<file path="src/rtl/thor2024_rfwa_pkg.sv">
// thor2024_rfwa_pkg
//   Shared types and constants for the register-file write-port scheduler.
//   - rfwa_state_e : scheduler state (INIT sweep / RUN arbitration)
//   - RFWA_R0_MASK : address field that selects r0 (wa[4:0])
//   - RFWA_NREQ_DEF: default number of writeback requesters
//   - RFWA_BE_ALL  : all-bytes write enable
package thor2024_rfwa_pkg;

   typedef enum logic {
      RFWA_INIT = 1'b0,
      RFWA_RUN  = 1'b1
   } rfwa_state_e;

   localparam logic [4:0] RFWA_R0_MASK  = 5'h1F;
   localparam int         RFWA_NREQ_DEF = 4;
   localparam logic [7:0] RFWA_BE_ALL   = 8'hFF;

endpackage

</file>
<file path="src/rtl/thor2024_rr_pick2.sv">
// thor2024_rr_pick2
//   Combinational round-robin picker: finds the first two valid requesters
//   scanning rr_ptr, rr_ptr+1, ... mod NREQ.
//   Ports:
//     valid   in  NREQ  request vector
//     rr_ptr  in  PW    scan start index
//     a_oh    out NREQ  one-hot first valid requester
//     b_oh    out NREQ  one-hot second valid requester
//     a_found out 1     a_oh is non-zero
//     b_found out 1     b_oh is non-zero
module thor2024_rr_pick2 #(
   parameter int NREQ = 4,
   parameter int PW   = 2
) (
   input  logic [NREQ-1:0] valid,
   input  logic [PW-1:0]   rr_ptr,
   output logic [NREQ-1:0] a_oh,
   output logic [NREQ-1:0] b_oh,
   output logic            a_found,
   output logic            b_found
);

   always_comb begin
      logic [PW-1:0] idx;
      idx     = '0;
      a_oh    = '0;
      b_oh    = '0;
      a_found = 1'b0;
      b_found = 1'b0;
      // NREQ is a power of two, so the PW-bit add wraps the scan for free
      for (int i = 0; i < NREQ; i++) begin
         idx = rr_ptr + PW'(i);
         if (valid[idx]) begin
            if (!a_found) begin
               a_oh[idx] = 1'b1;
               a_found   = 1'b1;
            end else if (!b_found) begin
               b_oh[idx] = 1'b1;
               b_found   = 1'b1;
            end
         end
      end
   end

endmodule

</file>
<file path="src/rtl/thor2024_rf_write_arb.sv">
// thor2024_rf_write_arb
//   Funnels NREQ writeback requesters onto the two register-file write ports.
//   Round-robin, up to two grants per cycle; the second grant is suppressed
//   when it targets the same address as the first. Port outputs are
//   registered: a transfer at posedge N shows on wr/we/wa/i during cycle N+1.
//   Optional macro THOR_RFWA_INIT_EN: after reset, sweep the whole file with
//   zeros (two addresses per cycle) before entering RUN.
//   Ports:
//     clk, rst_n         clock, async active-low reset
//     en                 scheduler enable (low = no grants)
//     req_valid/ready    per-requester handshake (ready is combinational)
//     req_we/wa/data     packed per-requester byte enables, address, data
//     wr0/we0/wa0/i0     write port 0 (strobe, byte enables, address, data)
//     wr1/we1/wa1/i1     write port 1
//     init_done          scheduler is in RUN
module thor2024_rf_write_arb
   import thor2024_rfwa_pkg::*;
#(
   parameter int NREQ = RFWA_NREQ_DEF,
   parameter int WID  = 52,
   parameter int RBIT = 11
) (
   input  logic                     clk,
   input  logic                     rst_n,
   input  logic                     en,
   input  logic [NREQ-1:0]          req_valid,
   output logic [NREQ-1:0]          req_ready,
   input  logic [NREQ*8-1:0]        req_we,
   input  logic [NREQ*(RBIT+1)-1:0] req_wa,
   input  logic [NREQ*WID-1:0]      req_data,
   output logic                     wr0,
   output logic                     wr1,
   output logic [7:0]               we0,
   output logic [7:0]               we1,
   output logic [RBIT:0]            wa0,
   output logic [RBIT:0]            wa1,
   output logic [WID-1:0]           i0,
   output logic [WID-1:0]           i1,
   output logic                     init_done
);

   localparam int AW = RBIT + 1;
   localparam int PW = (NREQ > 1) ? $clog2(NREQ) : 1;
`ifdef THOR_RFWA_INIT_EN
   localparam rfwa_state_e ST_RST = RFWA_INIT;
`else
   localparam rfwa_state_e ST_RST = RFWA_RUN;
`endif

   rfwa_state_e state_q, state_d;
   logic [PW-1:0] rr_q, rr_d;

   logic            wr0_q, wr0_d, wr1_q, wr1_d;
   logic [7:0]      we0_q, we0_d, we1_q, we1_d;
   logic [AW-1:0]   wa0_q, wa0_d, wa1_q, wa1_d;
   logic [WID-1:0]  i0_q, i0_d, i1_q, i1_d;

   logic [NREQ-1:0] a_oh, b_oh;
   logic            a_found, b_found, b_ok;
   logic [PW-1:0]   a_idx, b_idx;
   logic [AW-1:0]   wa_a, wa_b;
   logic [7:0]      we_a, we_b;
   logic [WID-1:0]  dat_a, dat_b;

   thor2024_rr_pick2 #(.NREQ(NREQ), .PW(PW)) u_pick (
      .valid   (req_valid),
      .rr_ptr  (rr_q),
      .a_oh    (a_oh),
      .b_oh    (b_oh),
      .a_found (a_found),
      .b_found (b_found)
   );

   // one-hot to index (vectors are one-hot, so OR-ing indices is exact)
   always_comb begin
      a_idx = '0;
      b_idx = '0;
      for (int k = 0; k < NREQ; k++) begin
         if (a_oh[k]) a_idx = a_idx | PW'(k);
         if (b_oh[k]) b_idx = b_idx | PW'(k);
      end
   end

   assign wa_a  = req_wa[a_idx*AW +: AW];
   assign wa_b  = req_wa[b_idx*AW +: AW];
   assign we_a  = req_we[a_idx*8 +: 8];
   assign we_b  = req_we[b_idx*8 +: 8];
   assign dat_a = req_data[a_idx*WID +: WID];
   assign dat_b = req_data[b_idx*WID +: WID];

   // never issue two writes to the same register in one cycle
   assign b_ok = b_found && (wa_b != wa_a);

`ifdef THOR_RFWA_INIT_EN
   // pair counter; top bit set means the last pair has been issued
   logic [RBIT:0] cnt_q, cnt_d;
`endif

   always_comb begin
      state_d   = state_q;
      rr_d      = rr_q;
      req_ready = '0;
      wr0_d = 1'b0; we0_d = '0; wa0_d = '0; i0_d = '0;
      wr1_d = 1'b0; we1_d = '0; wa1_d = '0; i1_d = '0;
`ifdef THOR_RFWA_INIT_EN
      cnt_d = cnt_q;
      if (state_q == RFWA_INIT) begin
         if (cnt_q[RBIT]) begin
            state_d = RFWA_RUN;
            cnt_d   = '0;
         end else begin
            wr0_d = 1'b1; we0_d = RFWA_BE_ALL; wa0_d = {cnt_q[RBIT-1:0], 1'b0};
            wr1_d = 1'b1; we1_d = RFWA_BE_ALL; wa1_d = {cnt_q[RBIT-1:0], 1'b1};
            cnt_d = cnt_q + 1'b1;
         end
      end else
`endif
      if (en) begin
         if (a_found) begin
            req_ready = a_oh;
            rr_d      = a_idx + 1'b1;
            // writes to r0 consume the grant but leave the port idle
            if ((wa_a[4:0] & RFWA_R0_MASK) != '0) begin
               wr0_d = 1'b1; we0_d = we_a; wa0_d = wa_a; i0_d = dat_a;
            end
         end
         if (b_ok) begin
            req_ready = req_ready | b_oh;
            rr_d      = b_idx + 1'b1;
            if ((wa_b[4:0] & RFWA_R0_MASK) != '0) begin
               wr1_d = 1'b1; we1_d = we_b; wa1_d = wa_b; i1_d = dat_b;
            end
         end
      end
   end

   always_ff @(posedge clk or negedge rst_n) begin
      if (!rst_n) begin
         state_q <= ST_RST;
         rr_q    <= '0;
         wr0_q <= 1'b0; we0_q <= '0; wa0_q <= '0; i0_q <= '0;
         wr1_q <= 1'b0; we1_q <= '0; wa1_q <= '0; i1_q <= '0;
      end else begin
         state_q <= state_d;
         rr_q    <= rr_d;
         wr0_q <= wr0_d; we0_q <= we0_d; wa0_q <= wa0_d; i0_q <= i0_d;
         wr1_q <= wr1_d; we1_q <= we1_d; wa1_q <= wa1_d; i1_q <= i1_d;
      end
   end

`ifdef THOR_RFWA_INIT_EN
   always_ff @(posedge clk or negedge rst_n) begin
      if (!rst_n) cnt_q <= '0;
      else        cnt_q <= cnt_d;
   end
`endif

   assign wr0 = wr0_q; assign we0 = we0_q; assign wa0 = wa0_q; assign i0 = i0_q;
   assign wr1 = wr1_q; assign we1 = we1_q; assign wa1 = wa1_q; assign i1 = i1_q;
   assign init_done = (state_q == RFWA_RUN);

endmodule

</file>
<file path="config.mk">
export PLATFORM = ihp-sg13g2
export DESIGN_NAME = thor2024_rf_write_arb
export DESIGN_NICKNAME = d
export VERILOG_FILES = /design/src/rtl/thor2024_rfwa_pkg.sv /design/src/rtl/thor2024_rr_pick2.sv /design/src/rtl/thor2024_rf_write_arb.sv
export SDC_FILE = /design/constraint.sdc
export NUM_CORES = 1
export LEC_CHECK = 0
export ABC_AREA = 1
export BUFFER_PORTS_ARGS = -buffer_cell sg13g2_buf_2
export CAP_MARGIN = 10
export CORE_ASPECT_RATIO = 0.6
export CORE_MARGIN = 20
export CORE_UTILIZATION = 30
export CTS_CLUSTER_SIZE = 6
export DETAILED_ROUTE_END_ITERATION = 7
export MAX_ROUTING_LAYER = Metal4
export PLACE_DENSITY_LB_ADDON = 0.08
export SLEW_MARGIN = 15
export SYNTH_ARGS = -nofsm -noshare
export SYNTH_HDL_FRONTEND = slang
export SYNTH_SLANG_ARGS = --single-unit
</file>
<file path="constraint.sdc">
create_clock -name clk -period 2.2 [get_ports clk]
set_input_delay 0.22 -clock clk [delete_from_list [all_inputs] [get_ports clk]]
set_output_delay 0.22 -clock clk [all_outputs]
set_load 0.1 [all_outputs]
</file>
Yosys cells after proc, flatten, opt, wreduce, memory -nomap -nowiden
Index checks and enable logic that the tools add are counted.
Word-level totals
  input bits: 295
  register bits after elaboration: 148
Cells by class
  shift-type cells: 6
  reductions and logical operators: 9
  magnitude comparators: 8
  multipliers: 4
  $add $sub $neg: 5
  mux-type cells: 77
  bitwise logic cells: 6
  eq/ne operators: 1
Operators by type and width (number)
  208-bit by 9-bit indexed part select with 52-bit output: 2
  52-bit two-way mux: 6
  48-bit by 7-bit indexed part select with 12-bit output: 2
  4-bit two-way mux: 19
  12-bit two-way mux: 6
  32-bit by 6-bit indexed part select with 8-bit output: 2
  8-bit two-way mux: 6
  1-bit two-way mux: 26
  4-bit bitwise OR: 6
  2-bit by 3-bit < comparator with 1-bit output, second input constant: 4
  2-bit by 4-bit multiplier with 6-bit output, second input constant: 2
  2-bit two-way mux: 6
  12-bit inequality test: 1
  5-bit nonzero test: 2
  1-bit binary-select mux with 2-bit select: 4
  1-bit demux with 2-bit select: 4
  2-bit by 1-bit >= comparator with 1-bit output, second input constant: 4
  2-bit by 2-bit multiplier with 4-bit output, second input constant: 2
  2-bit by 1-bit adder with 2-bit output, second input constant: 3
  1-bit logical AND: 5
  2-bit adder, second input constant: 2
  2-bit AND reduction: 1
  2-bit nonzero test: 1

Logic depth before layout (Yosys ltp)
Gate-level depths: netlist of run 1.
  depth in word-level cells: 24
  gate-level depth with buffers: 33
  mapped depth without buffers: 30

Cells and area by module
Synthesis of run 1 repeated with hierarchy kept, for this count alone.
Second synthesis, totals
  cells, all modules: 1438
  area, all modules: 18811.0 µm²
Modules (own cells, without submodules)
  thor2024_rf_write_arb: area each 18012.6 µm², times used 1, seq. area each 7250.3 µm², cells each 1348
  thor2024_rr_pick2: area each 798.3 µm², times used 1, seq. area each 0.0 µm², cells each 90

Least setup slack after synthesis of run 1
No wires, ideal clock.
  path type: input -> output
  from: input req_valid[0]
  to: output req_ready[0]
  buffers on the path: 3
  slack: -0.396 ns
  cell stages on the path: 22
  data arrival time: 2.376 ns
  cells stage by stage: buf_2 -> nand2_1 -> nand2_2 -> inv_2 -> o21ai_1 -> nand3_1 -> nand2_2 -> nand2_2 -> buf_8 -> buf_4 -> nor2_1 -> nor2_1 -> nand2_1 -> nand2_2 -> xnor2_1 -> nand2_1 -> nor3_1 -> nand2_2 -> nand2_2 -> a21oi_1 -> nor3_1 -> a21oi_1
Between the ends
  cells in the longest elaborated chain, start to end: 22
  elaborated cells on any way between the ends: 55
  those cells by class: 2 x mul; 1 x eq/ne; 2 x shift; 43 x mux; 6 x bitwise; 1 x reduce/logical
Ends and longest elaborated chain
  start, declared: line thor2024_rf_write_arb.sv:26  | input logic [NREQ-1:0] req_valid,
  1-bit binary-select mux with 2-bit select: line thor2024_rr_pick2.sv:33  | if (valid[idx]) begin
  1-bit two-way mux (not written as such): line thor2024_rr_pick2.sv:33
  1-bit two-way mux: line thor2024_rr_pick2.sv:33
  4-bit two-way mux: line thor2024_rr_pick2.sv:34  | if (!a_found) begin
  4-bit two-way mux: line thor2024_rr_pick2.sv:33
  4-bit bitwise OR (no source line)
  4-bit two-way mux: line thor2024_rr_pick2.sv:37  | end else if (!b_found) begin
  4-bit two-way mux: line thor2024_rr_pick2.sv:34
  [... 5 more ...]
  1-bit two-way mux: line thor2024_rf_write_arb.sv:80  | if (b_oh[k]) b_idx = b_idx | PW'(k);
  2-bit two-way mux (2 in series): line thor2024_rf_write_arb.sv:80
  2-bit by 2-bit multiplier with 4-bit output: line thor2024_rf_write_arb.sv:85  | assign wa_b = req_wa[b_idx*AW +: AW];
  48-bit by 7-bit indexed part select with 12-bit output: line thor2024_rf_write_arb.sv:85
  12-bit inequality test: line thor2024_rf_write_arb.sv:92  | assign b_ok = b_found && (wa_b != wa_a);
  1-bit logical AND: line thor2024_rf_write_arb.sv:92
  4-bit two-way mux (*): line thor2024_rf_write_arb.sv:127  | if (b_ok) begin
  4-bit two-way mux (*): line thor2024_rf_write_arb.sv:118  | if (en) begin
  end, declared: line thor2024_rf_write_arb.sv:27  | output logic [NREQ-1:0] req_ready,
Mark *: on every way between the ends. The rest lies on a longest branch, timed or not. The select of a mux whose other input is x is not followed.

Worst setup path after layout of run 1
  from: register rr_q[0]
  to: output req_ready[2]
Between the ends
  cells in the longest elaborated chain, start to end: 24
  elaborated cells on any way between the ends: 78
  those cells by class: 3 x add/sub; 2 x mul; 8 x order compare; 1 x eq/ne; 2 x shift; 51 x mux; 6 x bitwise; 5 x reduce/logical
Ends and longest elaborated chain
  start, declared: line thor2024_rf_write_arb.sv:51  | logic [PW-1:0] rr_q, rr_d;
  start signal, assigned: line thor2024_rf_write_arb.sv:145  | rr_q <= rr_d;
  2-bit by 1-bit adder with 2-bit output: line thor2024_rr_pick2.sv:32  | idx = rr_ptr + PW'(i);
  2-bit by 3-bit < comparator with 1-bit output (not written as such) / 2-bit by 1-bit >= comparator with 1-bit output (equally long branches): line thor2024_rr_pick2.sv:35, thor2024_rr_pick2.sv:38
  1-bit logical AND (not written as such): line thor2024_rr_pick2.sv:35, thor2024_rr_pick2.sv:38
  1-bit two-way mux (not written as such): line thor2024_rr_pick2.sv:35, thor2024_rr_pick2.sv:38
  1-bit demux with 2-bit select: line thor2024_rr_pick2.sv:35, thor2024_rr_pick2.sv:38
  4-bit two-way mux: line thor2024_rr_pick2.sv:34
  4-bit two-way mux: line thor2024_rr_pick2.sv:33
  4-bit bitwise OR (no source line)
  [... 7 more ...]
  1-bit two-way mux: line thor2024_rf_write_arb.sv:80
  2-bit two-way mux (2 in series): line thor2024_rf_write_arb.sv:80
  2-bit by 2-bit multiplier with 4-bit output: line thor2024_rf_write_arb.sv:85
  48-bit by 7-bit indexed part select with 12-bit output: line thor2024_rf_write_arb.sv:85
  12-bit inequality test: line thor2024_rf_write_arb.sv:92
  1-bit logical AND: line thor2024_rf_write_arb.sv:92
  4-bit two-way mux (*): line thor2024_rf_write_arb.sv:127
  4-bit two-way mux (*): line thor2024_rf_write_arb.sv:118
Marks and branches as above.

==> results.md, run 1 <==
* Hold/Removal Path Class: in -> reg
* Worst path required time at 1.98 ns
* Share of layout cells above drive strength 1 at 36.8%
* Fin util at 48.1%
* FP Rows at 50
* Metal4 Routed Length at 2320 um
* Status: finished, violations left
* TritonCTS clock tree: built
* Actual transition at the worst max-transition pin at 0.272 ns
* Vias in the first global route at 13600
* CP Capture Type: primary output
* Violated checks: fanout limit, setup timing
* Syn. warnings at 1
* Synth cell types at 31
* Clock buffer depth at 3
* Post-layout min period at 2.89 ns
* Routed WL at 71300 um
* CTS clock-pin slew for the worst setup and hold paths at 0.02 ns
* Routed vias/inst at 5.73
* Number of routed nets with antenna violations at 0
* Total track usage at 15.0%
* CTS buffer count at 49
* Critical Path AT at 2.67 ns
* Delay of the slowest critical-path stage at 0.19 ns
* H-tree Lvls at 5
* Sum of routed wire segments on Metal2 at 36100 um
* Leakage power at 2170 nW
* CTS Root Cell: buf_16
* I/O pin cnt at 446
* Global-route wire length before repair at 104000 um
* Top cell by count, worst path: nand2_2
* Hold buffers post-CTS at 0
* Min-Delay Startpoint: req_data[186]
* Max-fanout violation count at 1
* RR Startpoint: rr_q[0]
* Worst hold slack at 0.134 ns
* Peak supply drop at 12.5 mV
* Source of the critical timing path: rr_q[0]
* Seq cells post-synth at 148
* DRT Pass-1 Iters at 5
* Synthesized cell area at 0.0185 mm2
* Area grow syn2layout at 57.5%
* DRT iter0 DRCs at 766
* Final nets at 2536
* Drt wl/cell at 31.7 um
* Critical Setup Path Class: reg -> out
* Setup TNS at -39.85 ns
* Die Span Y at 232 um
* Antenna diodes at 0
* Tap Count at 0
* Max-cap violations at 0
* Total chip power at 28.7 mW
* Mean Syn Cell Area at 12.8 um2
* Pwr dens at 986 mW/mm2
* Port-buffer cells at 444
* Rel. slew slack at 89.1%
* CORE AREA at 0.0605 mm2
* Clock sink total at 148
* Sequential-to-total area share from yosys stat at 39.2%
* Final period utilization at 131%
* Post-synth top area share at 39.2%
* Largest net degree at the start of global routing at 17
* Post-Syn Instances at 1442
* # setup viols final at 146
* RSZ-0062 raised after global routing: true
* CP max FO at 8
* DRC viols at 0
* Total number of vias at 12900
* DIE AREA at 0.0837 mm2
* Final slew viol count at 0
* Synth area leader: dfrbpq_1
* Initial antenna violation count at 0
* Layout Skew at 0.0130 ns
* Peak Freq at 0.346 GHz
* HPWL after DPL at 57800 um
* Top cells by area, synth: dfrbpq_1 (39%), inv_1 (8.0%), nand2_1 (7.6%)
* Worst skew pair latency at 0.30 ns
* Slowest CP cell: dfrbpq_2
* Metal3 WL post-DR at 32900 um
* Starting Density at 30.6%
* Fin worst setup slack at -0.690 ns
* Final Hold Fails at 0
* GRT overflow at 0
* Gpl congestion at 0.755
* Chip Width at 360 um
* Pre-CTS WS at -0.613 ns
* Worst setup SP type: register
* Net count after synthesis at 1737
cell usage in the layout, fill, tap and decap left out:
cell type  instances
a22oi_1          118
buf_1            303
a21oi_1          139
nand2b_1           3
inv_4              5
and3_1             1
dfrbpq_2           2
tiehi              1
nor2b_1           13
nand2_1          165
nand2_2           55
a21o_1             1
nand3_1           60
inv_8              3
buf_8             28
inv_2              8
nor2_2            69
xnor2_1            3
a221oi_1          61
nor2b_2            3
nor3_1             4
buf_2            489
buf_16            80
dfrbpq_1         146
nor3_2            63
nor2_1            46
a21oi_2           14
nand4_1            2
inv_1            280
buf_4              9
xor2_1             1
o21ai_1           76
per-layer routing:
metal,vias up,share of wire [%],track usage [%]
Metal1,6498,-,-
Metal2,6054,51,25.3
Metal3,357,46,18.5
Metal4,0,3.2,0.270
Metal5,-,0,-
logic make-up after synthesis:
logic type,synth area share (%)
flops,39.2
buf+inv,15.0
simple gates,22.4
compound gates,23.1
other cells,0.0393
xor+xnor,0.314
final cells by class:
type	count	area (um2)
repair buffers	860	8830
multi-input cells	897	9100
inverters	284	1630
flip-flops and latches	148	7250
fillers	3774	31400
clock inverters	12	65.3
clock buffers	49	2220
tie cells	1	7.26
where the power goes:
part,internal [mW],total [mW],switching [mW]
clock network,3.24,4.48,1.24
logic,6.93,18.9,12.0
registers,5.13,5.34,0.203
total,15.3,28.7,13.4
cells in the mapped netlist:
master	instances
nand2_1	193
buf_1	85
and3_1	1
xnor2_1	3
inv_8	2
nor2b_1	15
nor3_1	35
nand2_2	27
buf_2	4
a22oi_1	118
inv_2	6
buf_16	3
a21oi_2	1
xor2_1	1
a21o_1	1
a21oi_1	152
inv_1	272
nand2b_1	3
inv_4	4
nor3_2	32
nor2b_2	1
buf_4	10
dfrbpq_1	148
tiehi	1
a221oi_1	61
o21ai_1	76
nor2_2	2
buf_8	10
nand3_1	60
nor2_1	113
nand4_1	2
stage by stage:
stage | cell area [um2] | cells
6_report | 29100 | 2251
4_1_cts | 28000 | 2218
3_3_place_gp | 24200 | 2067
5_1_grt | 29100 | 2251
3_5_place_dp | 24200 | 2068
2_1_floorplan | 18700 | 1442
registers in the layout (all words and copies together), names as in the netlist:
signal  cells
i0         52
we0         8
rr_q        2
i1         52
wr0         1
wa1        12
we1         8
wa0        12
wr1         1
timing repair:
action	4_1_cts	5_1_grt
pin swaps	44	36
setup buffers	93	50
resized for setup	122	131
endpoints found under the setup margin	146	147
final timing paths:
path	end	slack, ns	cells past startpoint
setup / recovery	req_ready[2]	-0.69	29
hold / removal	i1[30]	0.13	3
setup reg to reg	we1[6]	-0.48	32
hold reg to reg	rr_q[0]	0.38	3
max in group asynchronous	i1[3]	1.28	4
min in group asynchronous	wa1[10]	0.41	2
critical path: cells and delay by family (launching register included):
family | cells | cell delay, ns
AO/OA/AOI/OAI | 1 | 0.14
XOR/XNOR | 1 | 0.16
buffers and inverters | 9 | 0.72
flip-flops | 1 | 0.19
AND/OR/NAND/NOR | 18 | 1.16
No activity file was read; power rests on OpenSTA's default activity.
==> inputs of run 2 (changes only) <==
Settings changed: ABC_AREA 1 to not set, REMOVE_ABC_BUFFERS set to 1.
==> results.md, run 2 <==
* Vias in the first global route at 11900 (was 13600)
* Syn. warnings at 1 (unchanged)
* Delay of the slowest critical-path stage at 0.20 ns (was 0.19 ns)
* Max-cap violations at 0 (unchanged)
* Routed WL at 64400 um (was 71300 um)
* Layout Skew at 0.0139 ns (was 0.0130 ns)
* Total number of vias at 11000 (was 12900)
* DIE AREA at 0.0782 mm2 (was 0.0837 mm2)
* Mean Syn Cell Area at 16.0 um2 (was 12.8 um2)
* Sequential-to-total area share from yosys stat at 42.5% (was 39.2%)
* Gpl congestion at 0.769 (was 0.755)
* Routed vias/inst at 6.10 (was 5.73)
* Largest net degree at the start of global routing at 17 (unchanged)
* Status: finished, violations left (unchanged)
* CTS clock-pin slew for the worst setup and hold paths at 0.02 ns (about the same)
* Worst hold slack at 0.129 ns (was 0.134 ns)
* Post-synth top area share at 42.5% (was 39.2%)
* Die Span Y at 225 um (was 232 um)
* Tap Count at 0 (unchanged)
* Max-fanout violation count at 1 (unchanged)
* CP Capture Type: register (was primary output)
* Fin worst setup slack at -0.638 ns (was -0.690 ns)
* Synth area leader: dfrbpq_1 (unchanged)
* Violated checks: fanout limit, setup timing (unchanged)
* CP max FO at 5 (was 8)
* Critical Path AT at 3.02 ns (was 2.67 ns)
* Global-route wire length before repair at 93100 um (was 104000 um)
* DRT Pass-1 Iters at 5 (unchanged)
* Share of layout cells above drive strength 1 at 37.2% (was 36.8%)
* Critical Setup Path Class: reg -> reg (was reg -> out)
* CTS buffer count at 49 (unchanged)
* Most frequent cells in the layout: buf_2 (481), buf_1 (262), nor2_1 (205) (was buf_2 (489), buf_1 (303), inv_1 (280))
* RSZ-0062 raised after global routing: true (unchanged)
* Most common cell after layout, fill and taps aside: buf_2 (unchanged)
* Top cells by instance count after synthesis: nor2_1 (212), dfrbpq_1 (148), a221oi_1 (144) (was inv_1 (272), nand2_1 (193), a21oi_1 (152))
* CORE AREA at 0.0558 mm2 (was 0.0605 mm2)
* Antenna diodes at 0 (unchanged)
* Synth cell types at 33 (was 31)
* Worst setup SP type: register (unchanged)
* Peak supply drop at 11.0 mV (was 12.5 mV)
* Pwr dens at 639 mW/mm2 (was 986 mW/mm2)
* # setup viols final at 79 (was 146)
* DRC viols at 0 (unchanged)
* TritonCTS clock tree: built (unchanged)
* Slowest CP cell: dfrbpq_2 (unchanged)
* Total chip power at 16.9 mW (was 28.7 mW)
* Peak Freq at 0.352 GHz (was 0.346 GHz)
* Top cells by area, synth: dfrbpq_1 (42%), a221oi_1 (12%), nor2_1 (9.0%) (was dfrbpq_1 (39%), inv_1 (8.0%), nand2_1 (7.6%))
* GRT overflow at 0 (unchanged)
* FP Rows at 48 (was 50)
* Synthesized cell area at 0.0171 mm2 (was 0.0185 mm2)
* H-tree Lvls at 5 (unchanged)
* Chip Width at 348 um (was 360 um)
* Worst skew pair latency at 0.30 ns (about the same)
* Leakage power at 2030 nW (was 2170 nW)
* Starting Density at 30.6% (about the same)
* Worst path required time at 2.39 ns (was 1.98 ns)
* Clock buffer depth at 3 (unchanged)
* I/O pin cnt at 446 (unchanged)
* Post-Syn Instances at 1069 (was 1442)
* Final slew viol count at 0 (unchanged)
* Total track usage at 14.4% (was 15.0%)
* Most used DFF post-synth: dfrbpq_1 (unchanged)
* HPWL after DPL at 53000 um (was 57800 um)
* Drt wl/cell at 35.7 um (was 31.7 um)
* Final period utilization at 129% (was 131%)
* RR Startpoint: rr_q[1] (was rr_q[0])
* Actual transition at the worst max-transition pin at 0.330 ns (was 0.272 ns)
* CTS Root Cell: buf_16 (unchanged)
* Port-buffer cells at 444 (unchanged)
* Final Hold Fails at 0 (unchanged)
* Top cell by count, worst path: buf_1 (was nand2_2)
* Number of routed nets with antenna violations at 0 (unchanged)
* Post-layout min period at 2.84 ns (was 2.89 ns)
* Final nets at 2090 (was 2536)
* Hold buffers post-CTS at 0 (unchanged)
* Rel. slew slack at 86.8% (was 89.1%)
* Seq cells post-synth at 148 (unchanged)
* R2R Setup Slk at -0.64 ns (was -0.48 ns)
* Initial antenna violation count at 0 (unchanged)
* Worst Reg-to-Reg Cells at 32 (unchanged)
* RR Endpoint: wa1[7] (was we1[6])
* Hold/Removal Path Class: in -> async (was in -> reg)
* Area grow syn2layout at 55.1% (was 57.5%)
* DRT iter0 DRCs at 663 (was 766)
* Top-count cell post-synth: nor2_1 (was inv_1)
* Clock sink total at 148 (unchanged)
## run 2: cell count changes after synthesis, moves of 79 or more
cell      change
a21oi_1      -81
a221oi_1     +83
a22oi_1     -110
inv_1       -250
mux2_1       +79
nand2_1     -179
nor2_1       +99
nor3_1       +93
## run 2: worst max path at each step
stage,cells after the start,endpoint,from,slack [ns]
after floorplan,9,i1[0],rr_q[1],-7.18
after detailed placement,18,i1[32],req_valid[1],-0.49
final,32,wa1[7],rr_q[1],-0.64
after global routing,18,req_ready[0],rr_q[1],-0.89
after global placement,19,wa1[5],req_valid[0],-0.48
after CTS,17,req_ready[0],rr_q[1],-0.60
## run 2: critical path: cells and delay by family (launching register included)
family                 cells  cell delay [ns]
buffers and inverters     25             1.78
AOI/OAI and AO/OA          3             0.45
and+or+nand+nor            4             0.27
DFF                        1             0.20
## run 2: routing by layer
layer / routed length (um) / global-route usage [%]
Metal2: 31900 / 23.4
Metal3: 30800 / 18.4
Metal4: 1670 / 0.162
Metal5: 0 / -
## run 2: final cells by class
class,instances,area (um2)
multi-input combinational,775,8810
clock inverter,12,65.3
inverter,22,125
clock buffer,49,2220
tie,1,7.26
sequential,148,7250
timing repair buffer,798,7980
fill,3400,29400
## run 2: power breakdown
group	switching [mW]	total, mW	internal [mW]
Combinational	5.13	7.71	2.58
Clock	1.20	4.44	3.24
Sequential	0.177	4.76	4.59
## run 2: cell families after synthesis
family                    Yosys count  synth area share, %
and+or+nand+nor                   437                 21.7
AOI/OAI and AO/OA                 246                 17.9
DFF                               148                 42.5
buffers and inverters             145                 8.30
muxes                              79                 8.40
xor gates and xnor gates           13                 1.11
other                               1               0.0425
## run 2: timing repair
action,in CTS,in global routing
pin swaps,40,45
gates resized for setup,73,39
setup endpoints to repair,147,145
setup buffers,39,18
## run 2: through the flow
stage | area (um2) | util, % | TNS [ns] | cells | setup WS (ns)
2_1_floorplan | 15800 | - | -937.60 | 946 | -7.18
3_3_place_gp | 22900 | 41.0 | -42.05 | 1689 | -0.477
3_5_place_dp | 22900 | 41.0 | -42.50 | 1689 | -0.488
4_1_cts | 26100 | 46.7 | -20.72 | 1789 | -0.597
5_1_grt | 26500 | 47.4 | -49.31 | 1805 | -0.890
6_report | 26500 | 47.4 | -24.08 | 1805 | -0.638
==> inputs of run 3 (changes only) <==
Settings changed: CORE_UTILIZATION 30 to 46.
==> results.md, run 3 (synthesis gave the netlist of run 2 again) <==
* Starting Density at 47.9% (was 30.6%)
* CORE AREA at 0.0356 mm2 (was 0.0558 mm2)
* I/O pin cnt at 446 (unchanged)
* Most frequent cells in the layout: buf_2 (490), buf_1 (269), nor2_1 (203) (was buf_2 (481), buf_1 (262), nor2_1 (205))
* Hold buffers post-CTS at 0 (unchanged)
* Leakage power at 816 nW (was 2030 nW)
* Largest net degree at the start of global routing at 17 (unchanged)
* Final slew viol count at 0 (unchanged)
* Final period utilization at 136% (was 129%)
* Fin worst setup slack at -0.789 ns (was -0.638 ns)
* Peak supply drop at 8.34 mV (was 11.0 mV)
* GRT overflow at 0 (unchanged)
* Port-buffer cells at 444 (unchanged)
* CP Capture Type: primary output (was register)
* Max-fanout violation count at 1 (unchanged)
* Critical Path AT at 2.77 ns (was 3.02 ns)
* FP Rows at 38 (was 48)
* Clk pwr share at 19.6% (was 26.2%)
* Pwr dens at 609 mW/mm2 (was 639 mW/mm2)
* RSZ-0062 raised after global routing: true (unchanged)
* Worst setup SP type: register (unchanged)
* Pint at 9.61 mW (was 10.4 mW)
* Global-route wire length before repair at 89500 um (was 93100 um)
* Status: finished, violations left (unchanged)
* Worst skew pair latency at 0.37 ns (was 0.30 ns)
* Sequential share of power at 29.6% (was 28.2%)
* Worst hold slack at 0.114 ns (was 0.129 ns)
* Post-layout min period at 2.99 ns (was 2.84 ns)
* Drt wl/cell at 34.3 um (was 35.7 um)
* Vias in the first global route at 11900 (about the same)
* Area grow syn2layout at 54.5% (was 55.1%)
* Critical Setup Path Class: reg -> out (was reg -> reg)
* Hold/Removal Path Class: in -> reg (was in -> async)
* Total chip power at 16.1 mW (was 16.9 mW)
* Max-cap violations at 0 (unchanged)
* Most common cell after layout, fill and taps aside: buf_2 (unchanged)
* RR Endpoint: wa1[10] (was wa1[7])
* Worst Setup EP: req_ready[0] (was wa1[7])
* Share of layout cells above drive strength 1 at 38.5% (was 37.2%)
* R2R Setup Slk at -0.72 ns (was -0.64 ns)
* CP max FO at 7 (was 5)
* Peak Freq at 0.335 GHz (was 0.352 GHz)
* Chip Width at 289 um (was 348 um)
* Clock buffer depth at 3 (unchanged)
* Switching power of the nets at 6.46 mW (was 6.50 mW)
* Antenna diodes at 0 (unchanged)
* Layout Skew at 0.00369 ns (was 0.0139 ns)
* Tap Count at 0 (unchanged)
* CTS clock-pin slew for the worst setup and hold paths at 0.03 ns (was 0.02 ns)
* Worst path required time at 1.98 ns (was 2.39 ns)
* Switch share at 40.2% (was 38.5%)
* Routed WL at 62900 um (was 64400 um)
* Number of routed nets with antenna violations at 0 (unchanged)
* Worst Reg-to-Reg Cells at 32 (unchanged)
* Setup TNS at -33.75 ns (was -24.08 ns)
* H-tree Lvls at 5 (unchanged)
* Source of the critical timing path: rr_q[0] (was rr_q[1])
* Die Span Y at 189 um (was 225 um)
* TritonCTS clock tree: built (unchanged)
* Total track usage at 19.8% (was 14.4%)
* # setup viols final at 79 (unchanged)
* DRT iter0 DRCs at 1127 (was 663)
* Total number of vias at 11700 (was 11000)
* Final Hold Fails at 0 (unchanged)
* CTS Root Cell: buf_8 (was buf_16)
* Clock sink total at 148 (unchanged)
* RR Startpoint: rr_q[0] (was rr_q[1])
* Actual transition at the worst max-transition pin at 0.375 ns (was 0.330 ns)
* Routed vias/inst at 6.39 (was 6.10)
* Rel. slew slack at 85.1% (was 86.8%)
* Initial antenna violation count at 0 (unchanged)
* Gpl congestion at 0.797 (was 0.769)
* HPWL after DPL at 49300 um (was 53000 um)
* CTS buffer count at 49 (unchanged)
* DRT Pass-1 Iters at 5 (unchanged)
* DRC viols at 0 (unchanged)
* Comb pwr share at 50.7% (was 45.6%)
* Final nets at 2120 (was 2090)
* DIE AREA at 0.0546 mm2 (was 0.0782 mm2)
* Violated checks: fanout limit, setup timing (unchanged)
-- run 3: critical path: stages, from the launching register on --
cell and delay (ns):
dfrbpq_2 0.23, nand2b_2 0.17, a21o_1 0.13, a221oi_1 0.15
and2_2 0.18, buf_8 0.10, buf_1 0.08, mux2_1 0.16
a221oi_1 0.24, xor2_1 0.18, nor3_2 0.07, nand4_1 0.06
buf_2 0.10, nand3_1 0.14, o21ai_1 0.26, buf_16 0.16
-- run 3: routing by layer --
metal,wire [um],vias to the layer above,track usage (%)
Metal2,31200,5529,34.2
Metal5,0,-,-
Metal4,3910,0,0.998
Metal1,-,5574,-
Metal3,27800,629,23.3
-- run 3: metrics by stage --
stage               util (%)  instances  area (um2)  worst slack (ns)
finish                  74.0       1835       26400            -0.789
detailed placement      63.1       1672       22500            -0.669
floorplan                  -        946       15800             -7.18
global route            74.0       1835       26400            -0.927
CTS                     71.3       1817       25400            -0.718
global placement        63.1       1671       22500            -0.481
-- run 3: power groups by stage --
stage	logic, mW	clock network, mW	registers (mW)
global placement	6.96	0	4.78
floorplan	3.11	0	7.01
finish	8.15	3.15	4.76
CTS	7.56	3.16	4.76
global route	8.56	3.30	4.79
detailed placement	7.01	0	4.78
-- run 3: area by class of cell --
cell class,count,area [um2]
Fill cell,1607,9280
Multi-Input combinational cell,775,8870
Timing Repair Buffer,828,8550
Sequential cell,148,7250
Clock buffer,49,1500
Inverter,22,122
Clock inverter,12,65.3
Tie cell,1,7.26
-- run 3: timing repair --
action | CTS | global route
resized for setup | 93 | 99
gates cloned | 0 | 0
endpoints found under the setup margin | 147 | 147
setup buffers | 88 | 36
endpoints found under the hold margin | 0 | 0
pin swaps | 67 | 53
-- run 3: worst min path at each step --
stage | depth (start not counted) | to | slack (ns) | start
after global routing | 3 | i1[36] | 0.08 | req_data[88]
after global placement | 3 | i1[35] | 0.46 | req_data[191]
after detailed placement | 3 | i1[35] | 0.46 | req_data[191]
after CTS | 3 | i1[12] | 0.06 | req_data[168]
final | 3 | i1[17] | 0.11 | req_data[69]
after floorplan | 0 | i0[0] | 0.32 | rst_n
